$ cat src/rtl/gestos_pkg.sv
`default_nettype none
// ============================================================================
// Module  : gestos_pkg
// Brief   : Shared types and finger-to-gesture code map for controlador_gestos.
// Revision: 1.0 - initial release
// ============================================================================
package gestos_pkg;

  typedef enum logic [1:0] {
    NINGUNO = 2'b00,
    G1      = 2'b01,
    G2      = 2'b10,
    G3      = 2'b11
  } gesto_t;

  typedef enum logic [1:0] {
    ESPERA = 2'd0,
    FILTRO = 2'd1,
    VALIDO = 2'd2,
    SOLTAR = 2'd3
  } estado_t;

  // Only contiguous runs starting at finger A form a gesture
  function automatic gesto_t mapa_dedos(input logic [3:0] dedos);
    case (dedos)
      4'b0011: mapa_dedos = G1;
      4'b0111: mapa_dedos = G2;
      4'b1111: mapa_dedos = G3;
      default: mapa_dedos = NINGUNO;
    endcase
  endfunction

endpackage
`default_nettype wire

$ cat src/rtl/controlador_gestos_sincronizador.sv
`default_nettype none
// ============================================================================
// Module  : sincronizador
// Brief   : Parameterised-width two-flop synchroniser, synchronous reset to 0.
// Revision: 1.0 - initial release
// ============================================================================
module sincronizador #(
  parameter int ANCHO = 4
) (
  input  logic             clk,
  input  logic             rst_n,
  input  logic [ANCHO-1:0] d,
  output logic [ANCHO-1:0] q
);

  logic [ANCHO-1:0] r_meta;
  logic [ANCHO-1:0] r_sinc;

  always_ff @(posedge clk) begin
    if (!rst_n) begin
      r_meta <= '0;
      r_sinc <= '0;
    end else begin
      r_meta <= d;
      r_sinc <= r_meta;
    end
  end

  assign q = r_sinc;

endmodule
`default_nettype wire

$ cat src/rtl/controlador_gestos.sv
`default_nettype none
// ============================================================================
// Module  : controlador_gestos
// Brief   : Debounces finger sensors into a gesture code, offers it once over
//           valid/ready and waits for hand release. Optional macro
//           GESTO_TIMEOUT_EN drops an unclaimed gesture after TIMEOUT cycles.
// Revision: 1.0 - initial release
// ============================================================================
module controlador_gestos
  import gestos_pkg::*;
#(
  parameter int ESTABLE = 16,
  parameter int TIMEOUT = 1024
) (
  input  logic       clk,
  input  logic       rst_n,
  input  logic [3:0] dedos,
  input  logic       listo,
  output logic       gesto_valido,
  output logic [1:0] gesto,
  output logic       ocupado,
  output logic       error_timeout
);

  localparam int                     c_ANCHO_CNT = $clog2(ESTABLE + 1);
  localparam logic [c_ANCHO_CNT-1:0] c_CNT_UNO   = c_ANCHO_CNT'(1);
  localparam logic [c_ANCHO_CNT-1:0] c_CNT_FIN   = c_ANCHO_CNT'(ESTABLE - 1);

  if (ESTABLE < 2) begin : g_chk_estable
    $error("controlador_gestos: ESTABLE must be >= 2");
  end
  if (TIMEOUT < 2) begin : g_chk_timeout
    $error("controlador_gestos: TIMEOUT must be >= 2");
  end

  logic [3:0]             w_dedos_s;
  gesto_t                 w_codigo;
  estado_t                r_estado,    w_estado_sig;
  gesto_t                 r_candidato, w_candidato_sig;
  gesto_t                 r_gesto,     w_gesto_sig;
  logic [c_ANCHO_CNT-1:0] r_cnt,       w_cnt_sig;
  logic                   r_valido;
  logic                   r_ocupado;
  logic                   w_expira;

  sincronizador #(.ANCHO(4)) u_sinc (
    .clk   (clk),
    .rst_n (rst_n),
    .d     (dedos),
    .q     (w_dedos_s)
  );

  assign w_codigo = mapa_dedos(w_dedos_s);

`ifdef GESTO_TIMEOUT_EN
  localparam int                    c_ANCHO_TO = $clog2(TIMEOUT + 1);
  localparam logic [c_ANCHO_TO-1:0] c_TO_FIN   = c_ANCHO_TO'(TIMEOUT - 1);

  logic [c_ANCHO_TO-1:0] r_to_cnt;
  logic                  r_error;

  always_ff @(posedge clk) begin
    if (!rst_n) begin
      r_to_cnt <= '0;
      r_error  <= 1'b0;
    end else begin
      r_to_cnt <= (r_estado == VALIDO) ? r_to_cnt + 1'b1 : '0;
      r_error  <= w_expira;
    end
  end

  // A listo on the expiry edge wins: the handshake completes without error
  assign w_expira      = (r_estado == VALIDO) && (r_to_cnt == c_TO_FIN) && !listo;
  assign error_timeout = r_error;
`else
  assign w_expira      = 1'b0;
  assign error_timeout = 1'b0;
`endif

  always_ff @(posedge clk) begin
    if (!rst_n) begin
      r_estado    <= ESPERA;
      r_candidato <= NINGUNO;
      r_gesto     <= NINGUNO;
      r_cnt       <= '0;
      r_valido    <= 1'b0;
      r_ocupado   <= 1'b0;
    end else begin
      r_estado    <= w_estado_sig;
      r_candidato <= w_candidato_sig;
      r_gesto     <= w_gesto_sig;
      r_cnt       <= w_cnt_sig;
      r_valido    <= (w_estado_sig == VALIDO);
      r_ocupado   <= (w_estado_sig != ESPERA);
    end
  end

  always_comb begin
    w_estado_sig    = r_estado;
    w_candidato_sig = r_candidato;
    w_gesto_sig     = r_gesto;
    w_cnt_sig       = r_cnt;
    case (r_estado)
      ESPERA: begin
        if (w_codigo != NINGUNO) begin
          w_estado_sig    = FILTRO;
          w_candidato_sig = w_codigo;
          w_cnt_sig       = c_CNT_UNO;
        end
      end
      FILTRO: begin
        if (w_codigo == NINGUNO) begin
          w_estado_sig = ESPERA;
        end else if (w_codigo != r_candidato) begin
          w_candidato_sig = w_codigo;
          w_cnt_sig       = c_CNT_UNO;
        end else if (r_cnt == c_CNT_FIN) begin
          w_estado_sig = VALIDO;
          w_gesto_sig  = r_candidato;
        end else begin
          w_cnt_sig = r_cnt + 1'b1;
        end
      end
      VALIDO: begin
        if (listo || w_expira) begin
          w_estado_sig = SOLTAR;
          w_cnt_sig    = '0;
        end
      end
      SOLTAR: begin
        // Any finger back on the sensor restarts the release hold time
        if (w_codigo != NINGUNO) begin
          w_cnt_sig = '0;
        end else if (r_cnt == c_CNT_FIN) begin
          w_estado_sig = ESPERA;
        end else begin
          w_cnt_sig = r_cnt + 1'b1;
        end
      end
      default: w_estado_sig = ESPERA;
    endcase
  end

  assign gesto_valido = r_valido;
  assign gesto        = r_gesto;
  assign ocupado      = r_ocupado;

endmodule
`default_nettype wire

$ cat config.mk
export PLATFORM = asap7
export DESIGN_NAME = controlador_gestos
export DESIGN_NICKNAME = d
export VERILOG_FILES = /design/src/rtl/gestos_pkg.sv /design/src/rtl/controlador_gestos_sincronizador.sv /design/src/rtl/controlador_gestos.sv
export SDC_FILE = /design/constraint.sdc
export NUM_CORES = 1
export LEC_CHECK = 0
export ABC_CLOCK_PERIOD_IN_PS = 320
export BUFFER_PORTS_ARGS = -buffer_cell BUFx2_ASAP7_75t_R
export CAP_MARGIN = 5
export CORE_AREA = 1 1 6.7 6.9
export CORNER = TC
export CTS_CLUSTER_SIZE = 10
export DETAILED_ROUTE_END_ITERATION = 10
export DIE_AREA = 0 0 7.7 7.9
export GPL_TIMING_DRIVEN = 0
export HOLD_SLACK_MARGIN = 3.0
export PLACE_DENSITY = 0.69
export SLEW_MARGIN = 20
export SYNTH_ARGS = -nofsm -noshare
export SYNTH_HDL_FRONTEND = slang
export SYNTH_SLANG_ARGS = --single-unit
$ cat constraint.sdc
# times in ps, capacitances in fF
create_clock -name clk -period 320 [get_ports clk]
set_clock_uncertainty 20 [all_clocks]
set_input_delay 32 -clock clk [delete_from_list [all_inputs] [get_ports clk]]
set_output_delay 32 -clock clk [all_outputs]
set_load 2 [all_outputs]
# Word level (Yosys, flattened, before mapping)
# Index checks and enable logic that the tools add are counted.
# word_totals
ff_bits	21
input_bits	7
out_inout_bits	5
# op_classes
n_addsub	1
eq_ne	13
mux	20
n_bitwise	2
reduce_logical	8
# op_table
op	count
$mux 5	6
$mux 2	10
$pmux 5 s4	1
$ne 2x2->1 const B	4
$pmux 2 s4	1
$reduce_and 4->1	2
$eq 2x2->1 const B	3
$pmux 2 s3	1
$reduce_bool 2->1	3
$add 5x1->5 const B	1
$eq 5x4->1 const B	1
$eq 4x2->1 const B	1
$eq 4x3->1 const B	1
$eq 4x4->1 const B	1
$logic_not 2->1	2
$pmux 2 s2	1
$reduce_and 3->1	1
$eq 2x1->1 const B	1
$ne 2x2->1	1
$not 1->1	2

# Longest topological paths before layout
# Gate-level depths: netlist (run 1).
# logic_depth
depth_word	7
ltp_mapped	7

# Hierarchy
# Synthesis (run 1) repeated with hierarchy kept, for this count alone.
# unflattened
hier_cells	123
area_unflattened_um2	15.557
# modules_own_cells
mod	n_inst	cells_each	area_each_um2	seq_area_each_um2
controlador_gestos	1	99	12.174	3.791
sincronizador	1	24	3.383	2.333

# Worst setup path before layout (run 1)
# Ideal clock, no wire load.
# synth_path
path_type	reg-to-reg
from	register r_candidato[0]
to	register r_estado[0]
setup_ps	20.9
arrival_ps	235.7
t_required_ps	279.1
path_slack_ps	43.4
path_stages_with_launch	7
path_buffers	1
cell_sequence	DFFHQNx1 XNOR2x2 AO32x1 BUFx6f AO221x1 AO221x1 NOR3x1
# synth_between
elab_chain_cells	4
# synth_rtl
element	line	rtl
start: declaration	controlador_gestos.sv:39	gesto_t r_candidato, w_candidato_sig;
start signal: assignment	controlador_gestos.sv:90	r_candidato <= w_candidato_sig;
$ne 2x2->1	controlador_gestos.sv:114	end else if (w_codigo != r_candidato) begin
$mux 2	controlador_gestos.sv:114	
$mux 2	controlador_gestos.sv:112	if (w_codigo == NINGUNO) begin
$pmux 2 s4	controlador_gestos.sv:103	case (r_estado)
end signal: assignment	controlador_gestos.sv:89	r_estado <= w_estado_sig;
end: declaration	controlador_gestos.sv:38	estado_t r_estado, w_estado_sig;
# No other way between the ends.
# A chain may end at the register's enable or synchronous reset.

# Worst setup path in the final report (run 1)
# Same ends and word-level chain as after synthesis.

==> impl_metrics.ini, run 1 <==
[run_status]
outcome = completed

[power]
peakVddDrop_v = 0.002753
power_switching_mw = 0.02877
p_leak_nw = 16.90
swShare_pct = 22.98
seqPwrFrac_pct = 63.2
internal_power_mw = 0.09640
p_clk_share_pct = 28.7
combPwrFrac_pct = 8.1
power_density_nw_per_um2 = 6836

[synthesis]
syn_nets = 127
netlist_area_um2 = 15.41
yosys.area.top_type = DFFHQNx1
synth_comb_area_leader = simple AND/OR/NAND/NOR gates
synth_top_area_share_pct = 39.74
synth_compound_area_share_pct = 23.37
yosys_warnings = 1
async_reset_ff_share_pct = 0
synthAdderAreaFrac_pct = 0
ys_seq_area_share_pct = 39.74
synth_ff_type = DFFHQNx1
synthDistinctLibCells = 24
syn_inst = 120
ys_ff_latch = 21
yosysMostFrequentCell = DFFHQNx1
synthTopCellsByCount = DFFHQNx1 (21), INVx1 (16), AND2x2 (9), NOR2x1 (9), AND3x1 (8)
synth_xor_xnor_area_share_pct = 1.041
synth_simple_gate_area_share_pct = 27.25
yosys-top-cells-area = DFFHQNx1 (40%), AND2x2 (5.1%), NOR2x1 (5.1%), AND3x1 (4.5%), INVx1 (4.5%)
synth.avg_cell_area_um2 = 0.1284

[critical_path]
cp_slowest_cell = DFFHQNx1
critical_path.most_common_cell = AO221x1
slowest_delay_ps = 77
crit_type = reg2reg
critPathArrivalTime_ps = 302
start_kind = flop
cp.required_ps = 333
path_cells = XNOR2x2 > AO32x1 > BUFx6f > AO221x1 > AO221x1 > NOR3x1
cp_max_fo = 8
end_kind = flop

[sta]
worst_pin_slew_ps = 80.62
relSlewSlack_pct = 74.81
finalSetupTns_ps = 0
hold_violations = 0
max_freq_mhz = 3455
setup_viol = 0
whs_ps = 8.127
rsz0062_at_grt = no
min_period_ps = 289.4
slew_violations = 0
finalCritPeriodShare_pct = 90.45

[clocking]
cts_setup_buffers = 0
cts_buffer_depth = 2
cts_root_buf = BUFx2
cts.sinks = 21
cts_tree = done
clk_latency_ps = 47
ctsHoldBuffers = 9
clk_pin_slew_ps = 34
cts_max_level = 1
cts_made_buffers = 3
cts_resized = 0

[detailed_routing]
drtIter0Drc = 37
wl_per_cell_um = 1.292
detail-route-antenna-nets = 0
firstDrtPassIters = 4
drc = 0
vias = 1081
vias_per_cell = 5.843
routed_wl_um = 239

[placed_design]
dp_hpwl_um = 179.5
dp_cells = 172
portBuffers = 10
gp_congestion = 0.4749

[layout]
nets = 151
final_cell_count_no_fill = 185
n_fill_cell = 157
drive_above_1_share_pct = 39.16
multi_input_area_um2 = 7.961
antenna_cells = 0
area_growth_pct = 18.83
seq_area_um2 = 6.124

[die]
coreArea_um2 = 32.15
die_h_um = 7.900
rows = 21
die-area_um2 = 60.83
die_w_um = 7.700
start_util_pct = 47.94
boundaryPins = 12

[grt]
grt_first_pass_wirelength_um = 410
overflow = 0
track_usage_pct = 5.180
grt_max_degree = 12
grt_pass1_vias = 1025

[worst_hold_path]
hold_class = in2reg

[run]
max_cap_violations = 0
-- area by class of cell --
cell class                 instances  share of cell area (%)
clock buffer                       4                   1.592
timing repair buffer              19                   7.564
buffer                             6                   3.185
multi-input combinational         76                   43.47
inverter                          16                   3.822
sequential                        21                   33.44
tap                               42                   6.688
tie                                1                  0.2389
-- cell usage in the layout (no fill, tap or decap), drive strengths merged --
cell | Yosys | routed
NOR3 | 1 | 1
AO32 | 5 | 5
AO221 | 2 | 2
OA211 | 6 | 6
AND4 | 2 | 2
OR3 | 5 | 5
AO31 | 2 | 2
AND3 | 8 | 8
XNOR2 | 1 | 1
DFFHQN | 21 | 21
AOI21 | 4 | 4
AND2 | 9 | 9
AO211 | 1 | 1
OA21 | 5 | 5
AO21 | 4 | 4
OR4 | 1 | 1
NOR2 | 9 | 9
TIELO | 1 | 1
BUF | 6 | 29
AND5 | 2 | 2
OR2 | 3 | 3
INV | 16 | 16
NAND2 | 6 | 6
-- critical path: cells and delay by family, from the launching register on --
| kind | cells | cell delay, ps |
|---|---|---|
| simple gates | 1 | 15 |
| buf+inv | 1 | 22 |
| compound gates | 3 | 97 |
| flops | 1 | 77 |
| xor+xnor | 1 | 43 |
-- logic make-up after synthesis --
logic type	after synthesis
and+or+nand+nor	46
other	1
DFF	21
AOI/OAI and AO/OA	29
xor gates and xnor gates	1
buffers and inverters	22
-- metal layers --
layer,share of wire (%),routed length [um],global-route usage (%),up-vias
M1,-,-,-,459
M5,2.1,5,1.227,0
M7,0,0,0,-
M4,9.6,23,2.187,8
M3,50,120,10.71,46
M2,38,90,11.01,568
M6,0,0,0,0
-- final timing paths --
kind | cells after the start | end | from | slack (ps)
max | 6 | r_estado[0]$_SDFF_PN0_ | r_candidato[0]$_SDFFE_PN0P_ | 31
min | 3 | r_estado[1]$_SDFF_PN0_ | rst_n | 8
min reg2reg | 1 | u_sinc.q[0]$_SDFF_PN0_ | u_sinc.r_meta[0]$_SDFF_PN0_ | 28
max reg2reg | 6 | r_estado[0]$_SDFF_PN0_ | r_candidato[0]$_SDFFE_PN0P_ | 31
-- power by group through the flow --
stage                     Clock (mW)  Sequential [mW]  Combinational, mW
after floorplan                    0           0.0825            0.00606
after global placement             0           0.0826            0.00815
after detailed placement           0           0.0826            0.00829
after CTS                     0.0371           0.0791             0.0101
after global routing          0.0391           0.0791             0.0106
final                         0.0360           0.0791             0.0101
-- through the flow --
stage | util, % | area, um^2 | power (mW) | setup slack [ps]
after global placement | 54.01 | 17.36 | 0.09070 | 36.38
after CTS | 56.96 | 18.31 | 0.1263 | 31.56
final | 56.96 | 18.31 | 0.1252 | 30.58
after floorplan | - | 15.41 | 0.08856 | 43.39
after global routing | 56.96 | 18.31 | 0.1288 | 22.90
after detailed placement | 54.01 | 17.36 | 0.09085 | 35.53
-- sequential cells by signal (all words and copies together) (netlist names) --
register and count:
gesto 2, gesto_valido 1, ocupado 1, r_candidato 2, r_cnt 5, r_estado 2
u_sinc.q 4, u_sinc.r_meta 4
Note: power is estimated with default switching activity, not from simulation.
==> run 2, diff against run 1 <==
--- a/config.mk
+++ b/config.mk
@@ -13,7 +13,6 @@
 export CTS_CLUSTER_SIZE = 10
 export DETAILED_ROUTE_END_ITERATION = 10
 export DIE_AREA = 0 0 7.7 7.9
-export GPL_TIMING_DRIVEN = 0
 export HOLD_SLACK_MARGIN = 3.0
 export PLACE_DENSITY = 0.69
 export SLEW_MARGIN = 20
==> run 2 against run 1 <==
Effect of this change:
- non-clock buffer count up 2
- count of clock-buffer cells in the layout stayed put
- register-to-register slack better by 9 ps
- wire length rose by 5.0%
- critical path depth shrank 1
- global-route usage rose by 0.44 points
- flip-flop and latch count is the same
- final area is 2.3% higher
- first-iteration DRC count shrank 41%
- worst hold slack better by 4.6 ps
- critical path type unchanged
- largest power group unchanged
- highest routed layer unchanged
==> impl_metrics.ini, run 2 (synthesis results as in run 1) <==
[die]
die-area_um2 = 60.83
coreArea_um2 = 32.15
die_w_um = 7.700
die_h_um = 7.900
start_util_pct = 47.94
boundaryPins = 12
rows = 21

[grt]
grt_max_degree = 18
overflow = 0
grt_pass1_vias = 1048
track_usage_pct = 5.615
grt_first_pass_wirelength_um = 438

[sta]
min_period_ps = 280.7
finalCritPeriodShare_pct = 87.71
slew_violations = 0
max_freq_mhz = 3563
finalSetupTns_ps = 0
worst_pin_slew_ps = 84.75
hold_violations = 0
rsz0062_at_grt = no
relSlewSlack_pct = 73.52
setup_viol = 0

[placed_design]
gp_congestion = 0.4658
dp_hpwl_um = 180.8
portBuffers = 10
placed_area_um2 = 17.13

[layout]
top_register = r_cnt
area_growth_pct = 21.57
final_common_cell = BUFx2
postLayoutCoreUtil_pct = 58.28
largest_reg_flops = 5
most-common-layout-cells = BUFx2 (26), DFFHQNx1 (21), INVx1 (16)
stdcell_area_um2 = 18.74
drive_above_1_share_pct = 40.00
nets = 153
antenna_cells = 0

[critical_path]
reg2reg_depth = 5
critPathBufInv = 0
path_cells = XNOR2x2 > AO32x1 > AO221x1 > AO221x1 > NOR3x1
end_kind = flop
cp_max_fo = 8
ff2ff_setup_slack_ps = 39
crit_type = reg2reg
slowest_delay_ps = 67
critical_path.most_common_cell = AO221x1
path_delay_family = compound AO/OA/AOI/OAI gates
start_kind = flop
cp_slowest_cell = DFFHQNx1
r2r_end = r_estado[0]$_SDFF_PN0_
critPathArrivalTime_ps = 294
rr_startpoint = u_sinc.q[3]$_SDFF_PN0_
cp.required_ps = 333

[detailed_routing]
vias = 1090
routed_wl_um = 251
wl_per_cell_um = 1.342
vias_per_cell = 5.829
wl_m2_um = 94
drc = 0
wl_m4_um = 16
drtIter0Drc = 22
detail-route-antenna-nets = 0
dr_wl_m3_um = 135
firstDrtPassIters = 2

[power]
power_density_nw_per_um2 = 8320
combPwrFrac_pct = 6.6
peakVddDrop_v = 0.005810
p_leak_nw = 17.46
swShare_pct = 20.25
seqPwrFrac_pct = 50.7
power_switching_mw = 0.03156
p_clk_share_pct = 42.7
internal_power_mw = 0.1243

[clocking]
cts_root_buf = BUFx2
cts_max_level = 1
cts_tree = done
clk_pin_slew_ps = 41
clk_latency_ps = 49
cts.sinks = 21
cts_made_buffers = 3
cts_buffer_depth = 2
cts_setup_buffers = 0
ctsHoldBuffers = 13
cts_resized = 0

[worst_hold_path]
min_path_cells = 3
hold_class = in2reg
hold_end = r_candidato[0]$_SDFFE_PN0P_
min_from = rst_n

[run]
max_cap_violations = 0

[run_status]
outcome = completed
## run 2: worst max-delay path by stage
stage | endpoint | slack, ps | from | cells after the start
2_1_floorplan | r_estado[0]$_SDFF_PN0_ | 43 | r_candidato[0]$_SDFFE_PN0P_ | 6
4_1_cts | r_estado[0]$_SDFF_PN0_ | 40 | u_sinc.q[3]$_SDFF_PN0_ | 5
3_5_place_dp | r_estado[0]$_SDFF_PN0_ | 47 | u_sinc.q[3]$_SDFF_PN0_ | 5
5_1_grt | r_cnt[3]$_SDFFE_PN0P_ | 34 | u_sinc.q[2]$_SDFF_PN0_ | 5
6_report | r_estado[0]$_SDFF_PN0_ | 39 | u_sinc.q[3]$_SDFF_PN0_ | 5
3_3_place_gp | r_estado[0]$_SDFF_PN0_ | 48 | u_sinc.q[3]$_SDFF_PN0_ | 5
## run 2: area by class of cell
type                    instances  area (um^2)
repair buffers                 27        2.027
well taps                      42        1.225
inverters                      16       0.6998
multi-input cells              76        7.961
fillers                       171        13.41
tie cells                       1      0.04374
clock buffers                   4       0.6561
flip-flops and latches         21        6.124
## run 2: tightest hold or removal path: stages
cell and delay, ps:
BUFx2 15, BUFx2 31, AND3x1 23
## run 2: per-layer routing
layer	vias to the layer above	part of all wire (%)	GRT usage (%)
M1	463	-	-
M2	580	37	11.19
M3	40	54	12.41
M4	7	6.4	2.119
M5	0	1.6	1.372
M6	0	0	0
M7	-	0	0
## run 2: metrics by stage
stage	worst slack (ps)	std cells	power [mW]	hold slack (ps)
detailed placement	47.49	170	0.09018	29.40
global route	33.93	187	0.1589	12.00
global placement	47.60	170	0.09008	29.14
floorplan	43.39	120	0.08856	15.88
finish	39.31	187	0.1559	12.72
CTS	39.96	187	0.1566	11.75
## run 2: power groups by stage
| stage | registers [mW] | clock network [mW] | logic [mW] |
|---|---|---|---|
| floorplan | 0.0825 | 0 | 0.00606 |
| global placement | 0.0826 | 0 | 0.00747 |
| detailed placement | 0.0826 | 0 | 0.00755 |
| CTS | 0.0791 | 0.0674 | 0.0102 |
| global route | 0.0792 | 0.0690 | 0.0107 |
| finish | 0.0791 | 0.0665 | 0.0103 |
==> run 3, diff against run 2 <==
--- a/config.mk
+++ b/config.mk
@@ -8,13 +8,17 @@
 export ABC_CLOCK_PERIOD_IN_PS = 320
 export BUFFER_PORTS_ARGS = -buffer_cell BUFx2_ASAP7_75t_R
 export CAP_MARGIN = 5
-export CORE_AREA = 1 1 6.7 6.9
+export CELL_PAD_IN_SITES_DETAIL_PLACEMENT = 2
+export CELL_PAD_IN_SITES_GLOBAL_PLACEMENT = 2
+export CORE_AREA = 1 1 7.5 7.7
 export CORNER = TC
+export CTS_BUF_LIST = BUFx8_ASAP7_75t_R BUFx16f_ASAP7_75t_R
 export CTS_CLUSTER_SIZE = 10
 export DETAILED_ROUTE_END_ITERATION = 10
-export DIE_AREA = 0 0 7.7 7.9
+export DIE_AREA = 0 0 8.5 8.7
+export GPL_TIMING_DRIVEN = 0
 export HOLD_SLACK_MARGIN = 3.0
-export PLACE_DENSITY = 0.69
+export PLACE_DENSITY_LB_ADDON = 0.1
 export SLEW_MARGIN = 20
 export SYNTH_ARGS = -nofsm -noshare
 export SYNTH_HDL_FRONTEND = slang
==> run 3 against run 2 <==
Effect of this change:
- critical path depth did not move
- first-iteration DRC count fell by 4.5%
- non-clock buffer count fell by 2
- core utilization fell by 13 points
- combinational power barely moved
- via count rose by 1.9%
- largest power group is now the clock network
==> impl_metrics.ini, run 3 (synthesis results as in run 1) <==
[detailed_routing]
firstDrtPassIters = 3
vias_per_cell = 5.817
wl_per_cell_um = 1.571
routed_wl_um = 300
detail-route-antenna-nets = 0
drtIter0Drc = 21
drc = 0
vias = 1111

[layout]
antenna_cells = 0
nets = 151
stdcell_area_um2 = 19.04
multi_input_area_um2 = 7.961
final_common_cell = BUFx2
most-common-layout-cells = BUFx2 (23), DFFHQNx1 (21), INVx1 (16)
n_fill_cell = 289
postLayoutCoreUtil_pct = 45.73
top_register = r_cnt
area_growth_pct = 23.56
seq_area_um2 = 6.124
largest_reg_flops = 5
drive_above_1_share_pct = 39.16
final_cell_count_no_fill = 191

[power]
power_density_nw_per_um2 = 8996
p_leak_nw = 17.85
peakVddDrop_v = 0.002960
p_total_mw = 0.1713

[clocking]
cts_max_level = 1
clk_latency_ps = 45
cts_buffer_depth = 2
clk_pin_slew_ps = 17
cts_root_buf = BUFx8
cts_made_buffers = 3
cts_resized = 0
cts_tree = done
cts.sinks = 21
cts_setup_buffers = 0

[die]
rows = 24
coreArea_um2 = 41.64
die_w_um = 8.500
boundaryPins = 12
start_util_pct = 37.01
die_h_um = 8.700
die-area_um2 = 73.95

[sta]
max_freq_mhz = 3499
min_period_ps = 285.8
slew_violations = 0
hold_violations = 0
finalCritPeriodShare_pct = 89.31
setup_slack_ps = 34.20
setup_viol = 0
rsz0062_at_grt = no
relSlewSlack_pct = 73.50
worst_pin_slew_ps = 84.81
whs_ps = 13.66
finalSetupTns_ps = 0

[critical_path]
cp_max_fo = 9
cp.required_ps = 341
start_kind = flop
critPathArrivalTime_ps = 307
crit_type = reg2reg
end_kind = flop
reg2reg_depth = 5

[placed_design]
placed_area_um2 = 17.54
dp_hpwl_um = 216.6
portBuffers = 10
dp_cells = 178
gp_congestion = 0.4890
pre_cts_ws_ps = 33.39

[grt]
grt_first_pass_wirelength_um = 493
grt_pass1_vias = 1102
overflow = 0
track_usage_pct = 5.391
grt_max_degree = 14

[run_status]
outcome = completed

[worst_hold_path]
hold_class = in2reg
min_path_cells = 3

[run]
max_cap_violations = 0
run 3: changes by cell type in the layout (fill, tap and decap cells not counted), sizes merged:
cell	delta
BUF	-2
run 3: area by class of cell:
class,count,share of cell area [%]
repair buffers,19,7.274
multi-input cells,76,41.81
plain buffers,6,3.063
clock buffers,4,4.441
well taps,48,7.351
flip-flops and latches,21,32.16
inverters,16,3.675
tie cells,1,0.2297
run 3: final timing paths:
kind	startpoint	end	slack, ps
hold / removal	rst_n	r_estado[1]$_SDFF_PN0_	14
setup / recovery	r_estado[0]$_SDFF_PN0_	gesto[0]$_SDFFE_PN0P_	34
hold reg to reg	u_sinc.r_meta[3]$_SDFF_PN0_	u_sinc.q[3]$_SDFF_PN0_	30
setup reg to reg	r_estado[0]$_SDFF_PN0_	gesto[0]$_SDFFE_PN0P_	34
run 3: routing by layer:
| metal | global-route usage, % | wire [um] | vias up |
|---|---|---|---|
| M1 | - | - | 459 |
| M2 | 11.40 | 130 | 611 |
| M3 | 10.85 | 144 | 33 |
| M4 | 2.214 | 18 | 8 |
| M5 | 1.738 | 6 | 0 |
| M6 | 0 | 0 | 0 |
| M7 | 0 | 0 | - |
run 3: power breakdown:
part,total [mW],switching (mW),internal (mW),leakage [nW]
clock,0.0811,0.0279,0.0531,1.23
combinational,0.0102,0.00484,0.00539,12.0
sequential,0.0800,0.000949,0.0790,4.65
run 3: repair_timing:
action | in CTS | in global routing
hold buffers | 9 | 0
endpoints found under the setup margin | 0 | 0
endpoints found under the hold margin | 5 | 0
run 3: critical path: stages (launching register included):
cell and delay (ps):
DFFHQNx1 62, INVx1 41, AND5x1 62, AND4x1 48, NAND2x1 11, OA211x2 35
